File: src/rtl/vm2002_common_pkg.sv
// Shared vm2002 types: change-coin encoding, coin values and the change-dispenser state.
package vm2002_common_pkg;

  typedef enum logic [1:0] {
    COIN_NONE    = 2'b00,
    COIN_NICKEL  = 2'b01,
    COIN_DIME    = 2'b10,
    COIN_QUARTER = 2'b11
  } change_coin_t;

  localparam logic [15:0] NICKEL_CENTS  = 16'd5;
  localparam logic [15:0] DIME_CENTS    = 16'd10;
  localparam logic [15:0] QUARTER_CENTS = 16'd25;

  typedef enum logic [2:0] {
    CHG_IDLE,
    CHG_SELECT,
    CHG_EJECT,
    CHG_DONE,
    CHG_FAULT
  } chg_state_t;

  function automatic logic [15:0] coin_cents(input change_coin_t c);
    case (c)
      COIN_NICKEL:  coin_cents = NICKEL_CENTS;
      COIN_DIME:    coin_cents = DIME_CENTS;
      COIN_QUARTER: coin_cents = QUARTER_CENTS;
      default:      coin_cents = 16'd0;
    endcase
  endfunction

endpackage

File: src/rtl/vm2002_coin_tube.sv
// One coin-tube inventory counter: adds restocks, removes one coin per eject,
// and saturates at the all-ones count.
module vm2002_coin_tube #(
  parameter int TUBE_W = 8
) (
  input  logic              i_clk,
  input  logic              i_rst,
  input  logic              i_load,
  input  logic [TUBE_W-1:0] i_load_count,
  input  logic              i_dec,
  output logic [TUBE_W-1:0] o_cnt
);

  logic [TUBE_W-1:0] r_cnt;
  logic [TUBE_W:0]   w_sum;
  logic [TUBE_W:0]   w_next;

  function automatic logic [TUBE_W-1:0] sat_cnt(input logic [TUBE_W:0] v);
    if (v[TUBE_W])
      sat_cnt = {TUBE_W{1'b1}};
    else
      sat_cnt = v[TUBE_W-1:0];
  endfunction

  // The extra bit holds cnt + load before the decrement, so load and eject on
  // the same cycle saturate as sat(cnt + load - 1).
  always_comb begin
    w_sum  = {1'b0, r_cnt} + (i_load ? {1'b0, i_load_count} : '0);
    w_next = w_sum;
    if (i_dec && (w_sum != '0))
      w_next = w_sum - (TUBE_W + 1)'(1);
  end

  always_ff @(posedge i_clk or posedge i_rst) begin
    if (i_rst)
      r_cnt <= '0;
    else
      r_cnt <= sat_cnt(w_next);
  end

  assign o_cnt = r_cnt;

endmodule

File: src/rtl/vm2002_change_dispenser.sv
// vm2002 change-return controller: greedy Q/D/N hopper sequencing plus tube inventory.
// Optional hopper ack timeout and FAULT state: define VM2002_CHANGE_TIMEOUT_EN.
module vm2002_change_dispenser
  import vm2002_common_pkg::*;
#(
  parameter int TUBE_W      = 8,
  parameter int ACK_TIMEOUT = 64
) (
  input  logic              clk,
  input  logic              hrst,
  input  logic              start,
  input  logic [15:0]       amount,
  input  logic              load_valid,
  input  logic [1:0]        load_coin,
  input  logic [TUBE_W-1:0] load_count,
  input  logic              eject_ack,
  input  logic              clr_fault,
  output logic              busy,
  output logic              eject_valid,
  output logic [1:0]        eject_coin,
  output logic              done,
  output logic              short_change,
  output logic [15:0]       residual,
  output logic              fault,
  output logic [TUBE_W-1:0] nickel_cnt,
  output logic [TUBE_W-1:0] dime_cnt,
  output logic [TUBE_W-1:0] quarter_cnt
);

  chg_state_t   r_state;
  chg_state_t   w_state_nxt;
  change_coin_t r_coin;
  change_coin_t w_sel_coin;
  logic [15:0]  r_remaining;
  logic [15:0]  r_residual;
  logic         r_short;
  logic         w_ack;
  logic         w_timeout;
  logic         w_dec_n, w_dec_d, w_dec_q;
  logic         w_ld_n, w_ld_d, w_ld_q;

  assign w_ack   = (r_state == CHG_EJECT) && eject_ack;
  assign w_dec_n = w_ack && (r_coin == COIN_NICKEL);
  assign w_dec_d = w_ack && (r_coin == COIN_DIME);
  assign w_dec_q = w_ack && (r_coin == COIN_QUARTER);
  assign w_ld_n  = load_valid && (load_coin == COIN_NICKEL);
  assign w_ld_d  = load_valid && (load_coin == COIN_DIME);
  assign w_ld_q  = load_valid && (load_coin == COIN_QUARTER);

  vm2002_coin_tube #(.TUBE_W(TUBE_W)) u_tube_nickel (
    .i_clk(clk), .i_rst(hrst), .i_load(w_ld_n), .i_load_count(load_count),
    .i_dec(w_dec_n), .o_cnt(nickel_cnt)
  );

  vm2002_coin_tube #(.TUBE_W(TUBE_W)) u_tube_dime (
    .i_clk(clk), .i_rst(hrst), .i_load(w_ld_d), .i_load_count(load_count),
    .i_dec(w_dec_d), .o_cnt(dime_cnt)
  );

  vm2002_coin_tube #(.TUBE_W(TUBE_W)) u_tube_quarter (
    .i_clk(clk), .i_rst(hrst), .i_load(w_ld_q), .i_load_count(load_count),
    .i_dec(w_dec_q), .o_cnt(quarter_cnt)
  );

  // Greedy choice against live tube counts, so a restock mid-refund counts on the next coin.
  always_comb begin
    w_sel_coin = COIN_NONE;
    if ((r_remaining >= QUARTER_CENTS) && (quarter_cnt != '0))
      w_sel_coin = COIN_QUARTER;
    else if ((r_remaining >= DIME_CENTS) && (dime_cnt != '0))
      w_sel_coin = COIN_DIME;
    else if ((r_remaining >= NICKEL_CENTS) && (nickel_cnt != '0))
      w_sel_coin = COIN_NICKEL;
  end

`ifdef VM2002_CHANGE_TIMEOUT_EN
  localparam int TMR_W = (ACK_TIMEOUT > 1) ? $clog2(ACK_TIMEOUT) : 1;

  logic [TMR_W-1:0] r_timer;
  logic             r_flt_done;

  assign w_timeout = (r_state == CHG_EJECT) && !eject_ack && (r_timer == '0);

  // Loaded while in SELECT so EJECT starts with ACK_TIMEOUT-1 and faults after ACK_TIMEOUT cycles.
  always_ff @(posedge clk or posedge hrst) begin
    if (hrst) begin
      r_timer    <= '0;
      r_flt_done <= 1'b0;
    end else begin
      r_flt_done <= w_timeout;
      if (r_state == CHG_SELECT)
        r_timer <= TMR_W'(ACK_TIMEOUT - 1);
      else if ((r_state == CHG_EJECT) && (r_timer != '0))
        r_timer <= r_timer - TMR_W'(1);
    end
  end

  assign fault = (r_state == CHG_FAULT);
  assign done  = (r_state == CHG_DONE) || r_flt_done;
`else
  logic w_unused;

  assign w_timeout = 1'b0;
  assign fault     = 1'b0;
  assign done      = (r_state == CHG_DONE);
  assign w_unused  = clr_fault ^ (ACK_TIMEOUT == 0);
`endif

  always_comb begin
    w_state_nxt = r_state;
    case (r_state)
      CHG_IDLE:   if (start) w_state_nxt = CHG_SELECT;
      CHG_SELECT: w_state_nxt = (w_sel_coin == COIN_NONE) ? CHG_DONE : CHG_EJECT;
      CHG_EJECT: begin
        if (eject_ack)
          w_state_nxt = CHG_SELECT;
        else if (w_timeout)
          w_state_nxt = CHG_FAULT;
      end
      CHG_DONE:   w_state_nxt = CHG_IDLE;
`ifdef VM2002_CHANGE_TIMEOUT_EN
      CHG_FAULT:  if (clr_fault) w_state_nxt = CHG_IDLE;
`endif
      default:    w_state_nxt = CHG_IDLE;
    endcase
  end

  always_ff @(posedge clk or posedge hrst) begin
    if (hrst)
      r_state <= CHG_IDLE;
    else
      r_state <= w_state_nxt;
  end

  always_ff @(posedge clk or posedge hrst) begin
    if (hrst) begin
      r_coin      <= COIN_NONE;
      r_remaining <= '0;
      r_residual  <= '0;
      r_short     <= 1'b0;
    end else begin
      case (r_state)
        CHG_IDLE: begin
          if (start) begin
            r_remaining <= amount;
            r_residual  <= '0;
            r_short     <= 1'b0;
          end
        end
        CHG_SELECT: begin
          r_coin <= w_sel_coin;
          if (w_sel_coin == COIN_NONE) begin
            r_residual <= r_remaining;
            r_short    <= (r_remaining != '0);
          end
        end
        CHG_EJECT: begin
          if (eject_ack) begin
            r_remaining <= r_remaining - coin_cents(r_coin);
          end else if (w_timeout) begin
            r_residual <= r_remaining;
            r_short    <= 1'b1;
          end
        end
        default: ;
      endcase
    end
  end

  assign busy         = (r_state != CHG_IDLE);
  assign eject_valid  = (r_state == CHG_EJECT);
  assign eject_coin   = r_coin;
  assign residual     = r_residual;
  assign short_change = r_short;

endmodule

File: config.mk
export PLATFORM = ihp-sg13g2
export DESIGN_NAME = vm2002_change_dispenser
export DESIGN_NICKNAME = d
export VERILOG_FILES = /design/src/rtl/vm2002_common_pkg.sv /design/src/rtl/vm2002_coin_tube.sv /design/src/rtl/vm2002_change_dispenser.sv
export SDC_FILE = /design/constraint.sdc
export NUM_CORES = 1
export LEC_CHECK = 0
export BUFFER_PORTS_ARGS = -buffer_cell sg13g2_buf_2
export CORE_UTILIZATION = 55
export CTS_BUF_LIST = sg13g2_buf_4
export CTS_CLUSTER_DIAMETER = 50
export DETAILED_ROUTE_END_ITERATION = 10
export GPL_ROUTABILITY_DRIVEN = 0
export PLACE_DENSITY = 0.73
export SETUP_SLACK_MARGIN = 0.2
export SYNTH_ARGS = -nofsm -noshare
export SYNTH_HDL_FRONTEND = slang
export SYNTH_SLANG_ARGS = --single-unit
File: constraint.sdc
create_clock -name clk -period 6.35 [get_ports clk]
set_input_delay 1.5875 -clock clk [delete_from_list [all_inputs] [get_ports clk]]
set_output_delay 1.5875 -clock clk [all_outputs]
set_load 0.01 [all_outputs]
==> impl_metrics.env, run 1 <==
export IMPL_yosysWarningCount=1
export IMPL_period_share=0.610
export IMPL_io_pin_count=79
export IMPL_finalSetupViolCount=0
export IMPL_use_metal4=0.00625
export IMPL_grt_util_metal2=0.281
export IMPL_drv_fanout=1
export IMPL_n_fill_cell=1008
export IMPL_static_leakage_power_nw=483
export IMPL_port_buffers=76
export IMPL_drv_cap=0
export IMPL_status="finished, violations left"
export IMPL_clk_latency_ns=0.28
export IMPL_die_area_um2=28600
export IMPL_ys_types=36
export IMPL_drtIter0Drc=557
export IMPL_n_antenna_cell=0
export IMPL_crit_end="u_tube_dime.o_cnt[1]$_DFF_PP0_"
export IMPL_slew_headroom=0.791
export IMPL_violations="max-fanout violations"
export IMPL_die_w_um=169
export IMPL_totalWireLength_um=22200
export IMPL_peakVddDrop_uv=1930
export IMPL_max_freq_ghz=0.258
export IMPL_cts_root_buf="buf_4"
export IMPL_synth_ff_type="dfrbpq_1"
export IMPL_drc=0
export IMPL_grt_antenna_before_repair=0
export IMPL_clk_pin_slew_ns=0.04
export IMPL_num_rows=35
export IMPL_synth_cell_area_um2=9870
export IMPL_power_density_nw_per_um2=160
export IMPL_final_util=0.599
export IMPL_postCtsSetupRepairBufs=0
export IMPL_layout_common_cells="o21ai_1, buf_2, nor2_1"
export IMPL_critPathKind="in2reg"
export IMPL_die_h_um=169
export IMPL_start_util=0.559
export IMPL_yosysSeqAreaShare=0.303
export IMPL_cp_arrival_ns=4.03
export IMPL_avgSynthCellArea_um2=12.8
export IMPL_clk_path_buf_depth=2
export IMPL_ff2ff_path_depth=11
export IMPL_hold_viol_final=0
export IMPL_cts_buffers=17
export IMPL_min_path_type="reg2reg"
export IMPL_vias_per_cell=6.88
export IMPL_r2r_start="u_tube_quarter.o_cnt[1]$_DFF_PP0_"
export IMPL_first_global_vias=5512
export IMPL_grtUsagemetal3=0.152
export IMPL_rsz0062_at_grt="false"
export IMPL_wl_per_cell_um=26.0
export IMPL_core_um2=17700
export IMPL_clock_sinks=61
export IMPL_synth_nets=802
export IMPL_worst_ep_required_time_ns=6.51
export IMPL_drive_gt1_frac=0.118
export IMPL_cts_htree_levels=4
export IMPL_nets=886
export IMPL_well_tap_count=0
export IMPL_cts_tree="built"
export IMPL_r2r_setup_slack_ns=3.80
export IMPL_syn_inst=770
export IMPL_cp_start_kind="primary input"
export IMPL_grt_max_degree=17
export IMPL_fin_tns_setup_ns=0
export IMPL_overflow=0
export IMPL_drv_slew=0
export IMPL_synth_seq_cells=61
export IMPL_fin_cells=855
export IMPL_grt_first_pass_wirelength_um=35600
export IMPL_fin_area_um2=10600
export IMPL_cts_hold_buffers=0
export IMPL_grt_busiest_layer="Metal2"
export IMPL_cts_resized=0
export IMPL_layout_area_seq_um2=2990
export IMPL_end_kind="flip-flop"
export IMPL_r2r_end="u_tube_quarter.o_cnt[5]$_DFF_PP0_"
export IMPL_ant_nets=0
export IMPL_syn2layout_area_growth_pct=7.06
export IMPL_drt_pass1_iter_count=5
export IMPL_vias=5884
export IMPL_final_common_cell="o21ai_1"
export IMPL_place_area_um2=10300
export IMPL_hpwl_um=17500
export IMPL_cp_max_fo=8
export IMPL_dpl_cell_count=835
export IMPL_crit_start="load_count[0]"
export IMPL_multi_input_area_um2=5870
export IMPL_worstMarginPinSlew_ns=0.525
export IMPL_fin_skew_ns=0.0145
export IMPL_period_minus_slack_ns=3.87
export IMPL_grt_total_usage=0.106
==> flip-flops by register name, summed over array words and instances (netlist names) <==
name,count
u_tube_dime.o_cnt,8
eject_coin,2
r_state,2
r_remaining,16
u_tube_quarter.o_cnt,8
residual,16
short_change,1
u_tube_nickel.o_cnt,8
==> report_power, final <==
group | switching (W) | internal [W]
Clock | 0.0000966 | 0.0000986
Sequential | 0.000106 | 0.000674
Combinational | 0.000420 | 0.000290
Total | 0.000623 | 0.00106
==> metal layers <==
metal / wire, um / vias to the layer above
Metal1: - / 2889
Metal2: 11200 / 2670
Metal3: 9320 / 316
Metal4: 1610 / 9
Metal5: 79 / -
==> worst min path at each step <==
stage / start / endpoint / slack [ns] / depth (start not counted)
after floorplan: r_remaining[8]$_DFFE_PP0P_ / r_remaining[8]$_DFFE_PP0P_ / 0.28 / 2
after global placement: residual[12]$_DFFE_PP0P_ / residual[12]$_DFFE_PP0P_ / 0.29 / 2
after detailed placement: residual[15]$_DFFE_PP0P_ / residual[15]$_DFFE_PP0P_ / 0.29 / 2
after CTS: residual[2]$_DFFE_PP0P_ / residual[2]$_DFFE_PP0P_ / 0.30 / 2
after global routing: residual[15]$_DFFE_PP0P_ / residual[15]$_DFFE_PP0P_ / 0.33 / 2
final: residual[9]$_DFFE_PP0P_ / residual[9]$_DFFE_PP0P_ / 0.30 / 2
==> layout make-up <==
type / count / share of cell area
flip-flops and latches: 61 / 0.283
repair buffers: 135 / 0.106
inverters: 59 / 0.0304
tie cells: 1 / 0.000687
multi-input cells: 579 / 0.556
clock buffers: 17 / 0.0233
clock inverters: 3 / 0.00154
==> cells in the mapped netlist (2+ instances only) <==
cell type   n  area share
a21o_1     19       0.024
a21oi_1    40       0.037
a221oi_1   16       0.024
a22oi_1    45       0.049
and2_1     11       0.010
and3_1      8       0.010
and4_1      7       0.010
buf_1      51       0.037
buf_2       7      0.0064
buf_4       6      0.0088
buf_8       5       0.012
dfrbpq_1   61        0.30
inv_1      59       0.033
mux2_1     15       0.028
nand2_1    69       0.051
nand2b_1   17       0.016
nand3_1    33       0.030
nand4_1    12       0.013
nor2_1     71       0.052
nor2b_1    10      0.0092
nor3_1     28       0.026
nor3_2      2      0.0033
nor4_1     16       0.018
nor4_2      3      0.0066
o21ai_1    79       0.073
or2_1      15       0.014
or3_1       7      0.0090
or4_1       5      0.0074
xnor2_1    41       0.060
xor2_1      6      0.0088
==> stage by stage <==
| step | worst slack, ns | hold slack (ns) | power, W |
|---|---|---|---|
| after CTS | 2.53 | 0.304 | 0.00168 |
| after global routing | 2.31 | 0.325 | 0.00180 |
| after global placement | 2.34 | 0.285 | 0.00145 |
| after detailed placement | 2.25 | 0.292 | 0.00148 |
| final | 2.48 | 0.301 | 0.00169 |
| after floorplan | 2.97 | 0.282 | 0.00132 |
==> cells by family (layout without fill, tap and decap cells) <==
| family | count (synthesis) | after routing | share of synthesized area |
|---|---|---|---|
| AO/OA/AOI/OAI | 200 | 200 | 0.208 |
| XOR/XNOR | 47 | 47 | 0.0691 |
| buffers and inverters | 129 | 214 | 0.102 |
| flip-flops | 61 | 61 | 0.303 |
| multiplexers | 16 | 16 | 0.0296 |
| other | 1 | 1 | 0.000735 |
| AND/OR/NAND/NOR | 316 | 316 | 0.288 |
==> worst max-delay path, stage by stage <==
cell and delay, ns:
buf_2 0.08, buf_1 0.14, buf_1 0.17, a21o_1 0.15
a221oi_1 0.32, o21ai_1 0.14, a21o_1 0.19, o21ai_1 0.26
nand3_1 0.15, and4_1 0.13, mux2_2 0.16, nor4_2 0.27
a21oi_1 0.12, or3_1 0.16
Note: power is estimated with default switching activity, not from simulation.
==> run 2, diff against run 1 <==
==> constraint.sdc (replaced) <==
create_clock -name clk -period 4 [get_ports clk]
set_input_delay 1 -clock clk [delete_from_list [all_inputs] [get_ports clk]]
set_output_delay 1 -clock clk [all_outputs]
set_load 0.01 [all_outputs]
==> impl_metrics.env, run 2 (same netlist as run 1, synthesis figures left out) <==
export IMPL_worstMarginPinSlew_ns=0.576
export IMPL_route_metal4_wl_um=1390
export IMPL_wl_metal2_um=10800
export IMPL_clk_path_buf_depth=2
export IMPL_drv_cap=0
export IMPL_power_switching_w=0.000981
export IMPL_static_leakage_power_nw=484
export IMPL_rsz0062_at_grt="false"
export IMPL_max_freq_ghz=0.313
export IMPL_violations="max-fanout violations"
export IMPL_place_ws_ns=0.579
export IMPL_peakVddDrop_uv=3630
export IMPL_pwr_share_seq=0.464
export IMPL_drv_slew=0
export IMPL_power_density_nw_per_um2=252
export IMPL_hold_viol_final=0
export IMPL_drv_fanout=1
export IMPL_clock_sinks=61
export IMPL_cp_start_kind="primary input"
export IMPL_io_pin_count=79
export IMPL_vias_per_cell=6.82
export IMPL_ant_nets=0
export IMPL_pwr_share_comb=0.420
export IMPL_clkPwrFrac=0.116
export IMPL_slew_headroom=0.770
export IMPL_cts_htree_levels=4
export IMPL_port_buffers=76
export IMPL_die_h_um=169
export IMPL_fin_area_um2=10600
export IMPL_period_share=0.799
export IMPL_critPathKind="in2reg"
export IMPL_grt_first_pass_wirelength_um=34700
export IMPL_cp_arrival_ns=3.36
export IMPL_n_antenna_cell=0
export IMPL_status="finished, violations left"
export IMPL_dr_wl_metal3_um=9420
export IMPL_postCtsSetupRepairBufs=0
export IMPL_syn2layout_area_growth_pct=7.06
export IMPL_fin_skew_ns=0.0110
export IMPL_nets=886
export IMPL_first_global_vias=5510
export IMPL_core_um2=17700
export IMPL_drtIter0Drc=420
export IMPL_cp_max_fo=8
export IMPL_die_area_um2=28600
export IMPL_cts_buffers=17
export IMPL_swShare=0.368
export IMPL_cts_tree="built"
export IMPL_drt_pass1_iter_count=5
export IMPL_start_util=0.559
export IMPL_place_area_um2=10300
export IMPL_layout_common_cells="o21ai_1, buf_2, nor2_1"
export IMPL_overflow=0
export IMPL_wl_per_cell_um=25.3
export IMPL_vias=5829
export IMPL_hpwl_um=17200
export IMPL_cts_resized=0
export IMPL_totalWireLength_um=21600
export IMPL_clk_pin_slew_ns=0.05
export IMPL_end_kind="flip-flop"
export IMPL_cts_hold_buffers=0
export IMPL_clk_latency_ns=0.28
export IMPL_min_path_type="reg2reg"
export IMPL_final_common_cell="o21ai_1"
export IMPL_crit_slowest_cell="o21ai_1"
export IMPL_intPower_w=0.00169
export IMPL_max_stage_delay_ns=0.34
export IMPL_period_minus_slack_ns=3.19
export IMPL_cp_cell_sequence="buf_2, buf_1, nand2_1, a221oi_1, a21oi_1, o21ai_1, and4_1, nor3_1, o21ai_1, a22oi_1, nor3_2, and4_1, a21oi_1"
export IMPL_fin_tns_setup_ns=0
export IMPL_grt_max_degree=17
export IMPL_worst_slack_ns=0.805
export IMPL_grt_total_usage=0.103
export IMPL_drive_gt1_frac=0.118
export IMPL_well_tap_count=0
export IMPL_num_rows=35
export IMPL_worst_ep_required_time_ns=4.17
export IMPL_grt_antenna_before_repair=0
export IMPL_finalSetupViolCount=0
export IMPL_die_w_um=169
export IMPL_drc=0
export IMPL_cts_root_buf="buf_4"
-- run 2: cell counts in the layout (fill, tap and decap cells not counted) --
No cell type changed its count.
-- run 2: worst paths after layout --
check                                                       start                           endpoint  slack (ns)  cells after the start
worst max-delay path                                load_count[0]   u_tube_nickel.o_cnt[1]$_DFF_PP0_        0.81                     13
worst min-delay path                     residual[10]$_DFFE_PP0P_           residual[10]$_DFFE_PP0P_        0.30                      2
worst max register to register  u_tube_quarter.o_cnt[1]$_DFF_PP0_  u_tube_quarter.o_cnt[5]$_DFF_PP0_        1.40                     11
worst min register to register           residual[10]$_DFFE_PP0P_           residual[10]$_DFFE_PP0P_        0.30                      2
max in group asynchronous                                    hrst  u_tube_quarter.o_cnt[3]$_DFF_PP0_        2.20                      5
min in group asynchronous                                    hrst           residual[13]$_DFFE_PP0P_        1.12                      2
-- run 2: through the flow --
step | utilization | hold slack, ns | power (W) | instances
2_1_floorplan | - | 0.282 | 0.00210 | 770
3_3_place_gp | 0.584 | 0.286 | 0.00231 | 835
3_5_place_dp | 0.584 | 0.292 | 0.00235 | 835
4_1_cts | 0.599 | 0.303 | 0.00267 | 855
5_1_grt | 0.599 | 0.323 | 0.00284 | 855
6_report | 0.599 | 0.300 | 0.00267 | 855
-- run 2: cell type report --
cell class                      instances  area [um^2]
Clock buffer                           17          247
Clock inverter                          3         16.3
Fill cell                            1005         7080
Inverter                               59          321
Multi-Input combinational cell        579         5870
Sequential cell                        61         2990
Tie cell                                1         7.26
Timing Repair Buffer                  135         1120
-- run 2: per-layer routing --
layer / share of wire / vias up / GRT usage
Metal5: 0.00019 / - / 0
Metal4: 0.064 / 2 / 0.00160
Metal3: 0.44 / 267 / 0.154
Metal2: 0.50 / 2669 / 0.269
Metal1: - / 2891 / -
-- run 2: critical path, delay by kind of cell --
| kind | cells | cell delay [ns] |
|---|---|---|
| buf+inv | 2 | 0.25 |
| simple gates | 5 | 0.83 |
| compound gates | 6 | 1.27 |
-- run 2: power by group through the flow --
stage | registers (W) | clock network, W | logic, W
2_1_floorplan | 0.00118 | 0 | 0.000918
3_3_place_gp | 0.00124 | 0 | 0.00107
3_5_place_dp | 0.00125 | 0 | 0.00110
4_1_cts | 0.00124 | 0.000317 | 0.00111
5_1_grt | 0.00126 | 0.000342 | 0.00124
6_report | 0.00124 | 0.000311 | 0.00112
==> run 3, diff against run 2 <==
==> constraint.sdc (replaced) <==
create_clock -name clk -period 3.3 [get_ports clk]
set_input_delay 0.825 -clock clk [delete_from_list [all_inputs] [get_ports clk]]
set_output_delay 0.825 -clock clk [all_outputs]
set_load 0.01 [all_outputs]
==> impl_metrics.env, run 3 (same netlist as run 1, synthesis figures left out) <==
export IMPL_postCtsSetupRepairBufs=0
export IMPL_crit_slowest_cell="a221oi_1"
export IMPL_vias=5804
export IMPL_rsz0062_at_grt="false"
export IMPL_cts_tree="built"
export IMPL_clk_latency_ns=0.29
export IMPL_die_h_um=169
export IMPL_die_w_um=169
export IMPL_drive_gt1_frac=0.118
export IMPL_worst_ep_required_time_ns=3.46
export IMPL_hpwl_um=17600
export IMPL_clock_sinks=61
export IMPL_wl_metal2_um=11500
export IMPL_start_util=0.559
export IMPL_dpl_cell_count=844
export IMPL_drtIter0Drc=448
export IMPL_grt_total_usage=0.107
export IMPL_cp_top_family="compound AO/OA/AOI/OAI gates"
export IMPL_worstMarginPinSlew_ns=0.410
export IMPL_well_tap_count=0
export IMPL_period_minus_slack_ns=2.77
export IMPL_num_rows=35
export IMPL_overflow=0
export IMPL_cts_buffers=17
export IMPL_cts_resized=0
export IMPL_peakVddDrop_uv=3940
export IMPL_min_path_type="reg2reg"
export IMPL_grt_first_pass_wirelength_um=36000
export IMPL_cp_start_kind="primary input"
export IMPL_n_antenna_cell=0
export IMPL_wl_per_cell_um=25.7
export IMPL_fin_cells=864
export IMPL_port_buffers=76
export IMPL_critPathKind="in2reg"
export IMPL_syn2layout_area_growth_pct=7.74
export IMPL_fin_tns_setup_ns=0
export IMPL_cts_hold_buffers=0
export IMPL_power_density_nw_per_um2=307
export IMPL_vias_per_cell=6.72
export IMPL_layout_common_cells="o21ai_1, buf_2, nor2_1"
export IMPL_cts_htree_levels=4
export IMPL_drt_pass1_iter_count=5
export IMPL_cp_cell_sequence="buf_2, buf_1, nand2_1, a221oi_1, a21o_1, a21oi_1, nor3_1, xnor2_1, nor3_1, a21oi_2, mux2_1, and4_1, a21oi_1"
export IMPL_cp_arrival_ns=2.94
export IMPL_clk_path_buf_depth=2
export IMPL_max_stage_delay_ns=0.30
export IMPL_finalSetupViolCount=0
export IMPL_final_common_cell="o21ai_1"
export IMPL_core_um2=17700
export IMPL_drv_slew=0
export IMPL_fin_skew_ns=0.0144
export IMPL_max_freq_ghz=0.361
export IMPL_cts_root_buf="buf_4"
export IMPL_cp_max_fo=8
export IMPL_status="finished, violations left"
export IMPL_totalWireLength_um=22200
export IMPL_violations="max-fanout violations"
export IMPL_drv_cap=0
export IMPL_hold_viol_final=0
export IMPL_die_area_um2=28600
export IMPL_grt_max_degree=17
export IMPL_ant_nets=0
export IMPL_route_metal4_wl_um=1220
export IMPL_drv_fanout=1
export IMPL_nets=895
export IMPL_grt_antenna_before_repair=0
export IMPL_end_kind="flip-flop"
export IMPL_dr_wl_metal3_um=9450
export IMPL_drc=0
export IMPL_slew_headroom=0.836
export IMPL_io_pin_count=79
export IMPL_clk_pin_slew_ns=0.04
export IMPL_first_global_vias=5592
export IMPL_static_leakage_power_nw=477
export IMPL_period_share=0.840
export IMPL_cp_num_buf_inv=2
[run 3: changes by cell type in the layout (fill, tap and decap cells not counted), sizes merged]
cell,before,now
buf,152,161
[run 3: power by group]
group | internal (W) | switching (W) | total (W)
registers | 0.00130 | 0.000207 | 0.00150
logic | 0.000564 | 0.000806 | 0.00137
clock network | 0.000190 | 0.000200 | 0.000390
[run 3: worst paths after layout]
path	endpoint	startpoint	cells past startpoint	slack (ns)
max	u_tube_nickel.o_cnt[1]$_DFF_PP0_	load_count[0]	13	0.53
min	residual[14]$_DFFE_PP0P_	residual[14]$_DFFE_PP0P_	2	0.31
max reg2reg	u_tube_dime.o_cnt[1]$_DFF_PP0_	u_tube_dime.o_cnt[0]$_DFF_PP0_	12	0.86
min reg2reg	residual[14]$_DFFE_PP0P_	residual[14]$_DFFE_PP0P_	2	0.31
max in group asynchronous	u_tube_quarter.o_cnt[5]$_DFF_PP0_	hrst	5	1.74
min in group asynchronous	u_tube_dime.o_cnt[1]$_DFF_PP0_	hrst	2	0.86
[run 3: tightest hold or removal path, cell delays in order, from the launching register on]
cell and delay [ns]:
dfrbpq_1 0.18, a22oi_1 0.06, inv_1 0.03
[run 3: routing by layer]
metal,part of all wire,vias to the layer above,GRT usage
Metal5,0.0020,-,0
Metal4,0.055,5,0.000801
Metal3,0.43,251,0.159
Metal2,0.52,2635,0.284
Metal1,-,2913,-
[run 3: per-stage QoR]
step | util | area, um^2 | power (W) | hold slack (ns) | setup slack (ns)
after global placement | 0.588 | 10400 | 0.00280 | 0.286 | 0.337
after CTS | 0.603 | 10600 | 0.00326 | 0.304 | 0.559
after global routing | 0.603 | 10600 | 0.00348 | 0.333 | 0.344
final | 0.603 | 10600 | 0.00326 | 0.306 | 0.528
after detailed placement | 0.588 | 10400 | 0.00286 | 0.293 | 0.282
after floorplan | - | 9870 | 0.00254 | 0.282 | 0.678
[run 3: layout make-up]
class | instances | area [um^2]
clock inverter | 3 | 16.3
inverter | 59 | 321
multi-input combinational | 579 | 5870
sequential | 61 | 2990
fill | 1032 | 7020
timing repair buffer | 144 | 1180
clock buffer | 17 | 247
tie | 1 | 7.26
